[src/rtl/signal_indicator_pkg.sv]
// Shared types and sizing helpers for the multi-channel activity indicator.
package signal_indicator_pkg;

  typedef enum logic [1:0] {SI_IDLE, SI_QUAL, SI_ACTIVE} si_state_t;

  function automatic int si_cnt_w(input int c_max);
    return $clog2(c_max + 1);
  endfunction

endpackage

[src/rtl/signal_indicator_ch.sv]
// One channel: synchroniser, edge detect, qualify/timeout FSM, sticky loss flag.
// Edge reaches the FSM SYNC_STAGES+1 clocks after an input change; all outputs registered.
module signal_indicator_ch
  import signal_indicator_pkg::*;
#(
  parameter int C_MAX       = 10_000,
  parameter int MIN_EDGES   = 1,
  parameter int SYNC_STAGES = 2
) (
  input  logic clk,
  input  logic reset,
  input  logic in,
  input  logic en,
  input  logic clr_lost,
  output logic active,
  output logic gained,
  output logic lost,
  output logic lost_sticky
);

  localparam int TW = si_cnt_w(C_MAX);
  localparam int EW = si_cnt_w(MIN_EDGES);
  localparam logic [TW-1:0] TCNT_MAX  = TW'(C_MAX);
  localparam logic [TW-1:0] TCNT_ONE  = TW'(1);
  localparam logic [EW-1:0] ECNT_ONE  = EW'(1);
  localparam logic [EW-1:0] ECNT_SAT  = EW'(MIN_EDGES);
  localparam logic [EW:0]   ECNT_QUAL = (EW+1)'(MIN_EDGES);

  logic [SYNC_STAGES-1:0] r_sync;
  logic                   r_hist;
  si_state_t              r_state;
  logic [TW-1:0]          r_tcnt;
  logic [EW-1:0]          r_ecnt;
  logic                   r_active;
  logic                   r_gained;
  logic                   r_lost;
  logic                   r_lost_sticky;

  logic          w_edge;
  logic          w_tcnt_last;
  logic          w_timeout;
  logic [EW:0]   w_ecnt_inc;
  logic [EW-1:0] w_ecnt_sat;

  // The synchroniser and history flop ignore en so re-enabling never sees a stale edge.
  always_ff @(posedge clk or posedge reset) begin
    if (reset) begin
      r_sync <= '0;
      r_hist <= 1'b0;
    end else begin
      r_sync <= {r_sync[SYNC_STAGES-2:0], in};
      r_hist <= r_sync[SYNC_STAGES-1];
    end
  end

  assign w_edge      = r_sync[SYNC_STAGES-1] ^ r_hist;
  assign w_tcnt_last = (r_tcnt == TCNT_ONE);
  assign w_timeout   = en && (r_state == SI_ACTIVE) && !w_edge && w_tcnt_last;
  assign w_ecnt_inc  = {1'b0, r_ecnt} + 1'b1;
  assign w_ecnt_sat  = (r_ecnt == ECNT_SAT) ? r_ecnt : w_ecnt_inc[EW-1:0];

  always_ff @(posedge clk or posedge reset) begin
    if (reset) begin
      r_state  <= SI_IDLE;
      r_tcnt   <= '0;
      r_ecnt   <= '0;
      r_active <= 1'b0;
      r_gained <= 1'b0;
      r_lost   <= 1'b0;
    end else begin
      r_gained <= 1'b0;
      r_lost   <= 1'b0;
      if (!en) begin
        r_state  <= SI_IDLE;
        r_tcnt   <= '0;
        r_ecnt   <= '0;
        r_active <= 1'b0;
      end else begin
        case (r_state)
          SI_IDLE: begin
            if (w_edge) begin
              r_tcnt <= TCNT_MAX;
              r_ecnt <= ECNT_ONE;
              if (MIN_EDGES == 1) begin
                r_state  <= SI_ACTIVE;
                r_active <= 1'b1;
                r_gained <= 1'b1;
              end else begin
                r_state <= SI_QUAL;
              end
            end
          end
          SI_QUAL: begin
            if (w_edge) begin
              r_tcnt <= TCNT_MAX;
              r_ecnt <= w_ecnt_sat;
              if (w_ecnt_inc == ECNT_QUAL) begin
                r_state  <= SI_ACTIVE;
                r_active <= 1'b1;
                r_gained <= 1'b1;
              end
            end else begin
              r_tcnt <= r_tcnt - TCNT_ONE;
              if (w_tcnt_last) begin
                r_state <= SI_IDLE;
                r_ecnt  <= '0;
              end
            end
          end
          SI_ACTIVE: begin
            if (w_edge) begin
              r_tcnt <= TCNT_MAX;
            end else begin
              r_tcnt <= r_tcnt - TCNT_ONE;
              if (w_tcnt_last) begin
                r_state  <= SI_IDLE;
                r_ecnt   <= '0;
                r_active <= 1'b0;
                r_lost   <= 1'b1;
              end
            end
          end
          default: begin
            r_state  <= SI_IDLE;
            r_tcnt   <= '0;
            r_ecnt   <= '0;
            r_active <= 1'b0;
          end
        endcase
      end
    end
  end

  // Set is honoured both on the timeout edge and while lost is visible, so a clear
  // coinciding with either never swallows a fresh loss.
  always_ff @(posedge clk or posedge reset) begin
    if (reset) begin
      r_lost_sticky <= 1'b0;
    end else if (w_timeout || r_lost) begin
      r_lost_sticky <= 1'b1;
    end else if (clr_lost) begin
      r_lost_sticky <= 1'b0;
    end
  end

  assign active      = r_active;
  assign gained      = r_gained;
  assign lost        = r_lost;
  assign lost_sticky = r_lost_sticky;

endmodule

[src/rtl/signal_indicator_mc.sv]
// N_CH independent activity indicators plus an any-active summary.
// any_active is a pure OR of the registered per-channel active bits.
module signal_indicator_mc
  import signal_indicator_pkg::*;
#(
  parameter int N_CH        = 4,
  parameter int C_MAX       = 10_000,
  parameter int MIN_EDGES   = 1,
  parameter int SYNC_STAGES = 2
) (
  input  logic            clk,
  input  logic            reset,
  input  logic [N_CH-1:0] in,
  input  logic [N_CH-1:0] en,
  input  logic [N_CH-1:0] clr_lost,
  output logic [N_CH-1:0] active,
  output logic [N_CH-1:0] gained,
  output logic [N_CH-1:0] lost,
  output logic [N_CH-1:0] lost_sticky,
  output logic            any_active
);

  if (N_CH < 1 || C_MAX < 1 || MIN_EDGES < 1 || SYNC_STAGES < 2) begin : g_param_check
    $error("signal_indicator_mc: N_CH, C_MAX, MIN_EDGES must be >=1 and SYNC_STAGES >=2");
  end

  for (genvar g = 0; g < N_CH; g++) begin : g_ch
    signal_indicator_ch #(
      .C_MAX      (C_MAX),
      .MIN_EDGES  (MIN_EDGES),
      .SYNC_STAGES(SYNC_STAGES)
    ) u_ch (
      .clk        (clk),
      .reset      (reset),
      .in         (in[g]),
      .en         (en[g]),
      .clr_lost   (clr_lost[g]),
      .active     (active[g]),
      .gained     (gained[g]),
      .lost       (lost[g]),
      .lost_sticky(lost_sticky[g])
    );
  end

  assign any_active = |active;

endmodule

[config.mk]
export PLATFORM = asap7
export DESIGN_NAME = signal_indicator_mc
export DESIGN_NICKNAME = d
export VERILOG_FILES = /design/src/rtl/signal_indicator_pkg.sv /design/src/rtl/signal_indicator_ch.sv /design/src/rtl/signal_indicator_mc.sv
export SDC_FILE = /design/constraint.sdc
export NUM_CORES = 1
export LEC_CHECK = 0
export BUFFER_PORTS_ARGS = -buffer_cell BUFx2_ASAP7_75t_R
export CAP_MARGIN = 15
export CORE_MARGIN = 1.2
export CORE_UTILIZATION = 62
export CORNER = TC
export DETAILED_ROUTE_END_ITERATION = 7
export PLACE_DENSITY_LB_ADDON = 0.3
export SYNTH_ARGS = -nofsm -noshare
export SYNTH_HDL_FRONTEND = slang
export SYNTH_SLANG_ARGS = --single-unit
export TNS_END_PERCENT = 50
[constraint.sdc]
# times in ps, capacitances in fF
create_clock -name clk -period 400 [get_ports clk]
set_input_delay 80 -clock clk [delete_from_list [all_inputs] [get_ports clk]]
set_output_delay 80 -clock clk [all_outputs]
set_load 3 [all_outputs]
==> impl_metrics.ini <==
[detailed_routing]
drc = 0
vias = 5486
routed_wl_mm = 1.36
wire_per_inst_um = 1.80
post_drt_via_cell_ratio = 7.26
drt_iter0_drc = 156
antenna_left = 0
dr.pass1.iters = 3

[yosys]
syn_area_um2 = 81.0
ys_ff_latch = 96
synth_area_per_cell_um2 = 0.141
syn_inst = 574
yosysUniqueCellTypes = 36
yosys_warnings = 1
synthArstFlopShare_pct = 100
ys_dominant_reg_cell = DFFASRHQNx1
seq_area_frac_synth_pct = 44.9

[hold_path]
hp-class = primary input to flip-flop
hp-start = in[3]

[cts]
clk_latency_ps = 67
cts_tree = done
clkTransAtPathRegs_ps = 27
h-tree-depth = 3
postCtsSetupBuffers = 0
root_buffer = BUFx4
clockBufferDepth = 2
postCtsHoldBufs = 0
cts.sinks = 96
cts_buffers = 9
cts.repair.resized = 0

[layout]
fin_cells = 756
nets = 683
n_fill_cell = 672
antenna_cells = 0
drive_gt1_share_pct = 26.3
multi_input_area_um2 = 37.4
seqCellArea_um2 = 36.4
area_growth_pct = 9.46
final_cell_mix = DFFASRHQNx1 (96), TIEHIx1 (96), INVx1 (86)

[global_route]
grt_max_degree = 53
grt_overflow_total = 0
grt_pass1_wl_mm = 2.28
grtUsageTotal_pct = 8.88
grt_pass1_vias = 5004

[sta]
drv_slew = 0
post-route-period-util_pct = 71.4
worstMarginPinSlew_ps = 160
finalCriticalPeriod_ps = 286
rsz0062_at_grt = no
clock-skew-final_ps = 5.25
fmax_mhz = 3500
fin_tns_setup_ps = 0
slew_headroom_pct = 49.9
setup_viol = 0
hold_viol = 0

[setup_path]
crit_path_end_kind = flip-flop
crit_start = g_ch[1].u_ch.r_state[1]
cp_cell_sequence = INVx1 > OR4x2 > OA211x2 > AOI21x1
cp_slowest_cell = DFFASRHQNx1
crit_buf_inv = 1
cpPeakStageDelay_ps = 98
worst-path-max-fanout = 14
required_ps = 451
start_kind = flip-flop
critical_path.top_delay_family = flip-flops
worstPathArrival_ps = 337
rr_startpoint = g_ch[1].u_ch.r_state[1]
critical_path_class = flip-flop to flip-flop

[power_and_ir_drop]
power.density_nw_per_um2 = 7170
power_uw = 636
power.leakage_nw = 56.3
peakVddDrop_v = 0.00291

[place]
dpl.hpwl_um = 996
io_buffers = 30
dp_cells = 740
place_congestion = 0.507

[floorplanning]
num_rows = 41
dieArea_um2 = 191
initial_core_util_pct = 64.6
dieHeight_um = 13.8
die_w_um = 13.8
io_pins = 31
core_area_um2 = 126

[status]
outcome = finished, final reports clean

[flow_run]
maxCapViolCount = 0
==> per-layer routing <==
metal	track usage [%]	wire, um
M3	18.9	722
M5	2.68	34
M4	2.24	115
M2	19.6	486
M6	0	0
M7	0	0
==> power breakdown <==
group	switching [mW]	internal (mW)	leakage, nW	total [mW]
logic	0.105	0.0899	38.3	0.195
clock network	0.0913	0.0992	2.78	0.191
registers	0.0305	0.220	15.2	0.250
==> worst paths after layout <==
kind | endpoint | slack, ps | cells past startpoint
worst max-delay path | g_ch[1].u_ch.r_tcnt[12] | 114 | 4
worst min-delay path | g_ch[3].u_ch.r_sync[0] | 10 | 1
worst max register to register | g_ch[1].u_ch.r_tcnt[12] | 114 | 4
worst min register to register | g_ch[0].u_ch.r_sync[1] | 42 | 1
max in group asynchronous | g_ch[0].u_ch.r_ecnt | 240 | 3
min in group asynchronous | g_ch[2].u_ch.r_tcnt[7] | 43 | 2
==> worst reg2reg max path: stages (launching register included) <==
cell and delay, ps:
DFFASRHQNx1 98, INVx1 32, OR4x2 75, OA211x2 54, AOI21x1 13
==> flip-flops by register name, summed over array words and instances (netlist names) <==
| signal | cells |
|---|---|
| g_ch.u_ch.active | 4 |
| g_ch.u_ch.gained | 4 |
| g_ch.u_ch.lost | 4 |
| g_ch.u_ch.lost_sticky | 4 |
| g_ch.u_ch.r_ecnt | 4 |
| g_ch.u_ch.r_hist | 4 |
| g_ch.u_ch.r_state | 8 |
| g_ch.u_ch.r_sync | 8 |
| g_ch.u_ch.r_tcnt | 56 |
==> cells by family after synthesis <==
group | after synthesis | synth area share [%]
buf+inv | 129 | 8.92
simple gates | 176 | 21.4
flops | 96 | 44.9
xor+xnor | 16 | 3.18
other cells | 1 | 0.0540
compound gates | 156 | 21.5
==> stage by stage <==
step                utilization (%)  setup WS [ps]  cell area (um2)  hold WS [ps]
floorplan                         -           66.0             85.2          46.6
global placement               69.0            120             86.6          47.2
detailed placement             69.0            115             86.6          47.2
CTS                            70.7            116             88.7          8.44
global route                   70.7            107             88.7          4.42
finish                         70.7            114             88.7          10.2
==> cells in the mapped netlist, types with 11 or more instances <==
master        n  area [um2]
DFFASRHQNx1  96        36.4
AND3x1       46        4.02
OA21x2       49        5.00
NAND2x1      25        2.19
BUFx2        29        2.11
AND2x2       20        1.75
AND4x1       30        3.06
OAI21x1      12        1.40
INVx1        87        3.81
OA211x2      30        3.50
OR3x1        11       0.962
AO21x1       30        2.62
==> final cells by class <==
cell class / count / share of cell area (%)
clock buffer: 16 / 2.40
inverter: 87 / 4.32
multi-input combinational: 348 / 42.1
sequential: 96 / 41.0
tie: 96 / 4.73
timing repair buffer: 31 / 2.70
tap: 82 / 2.70
Note: power is estimated with default switching activity, not from simulation.
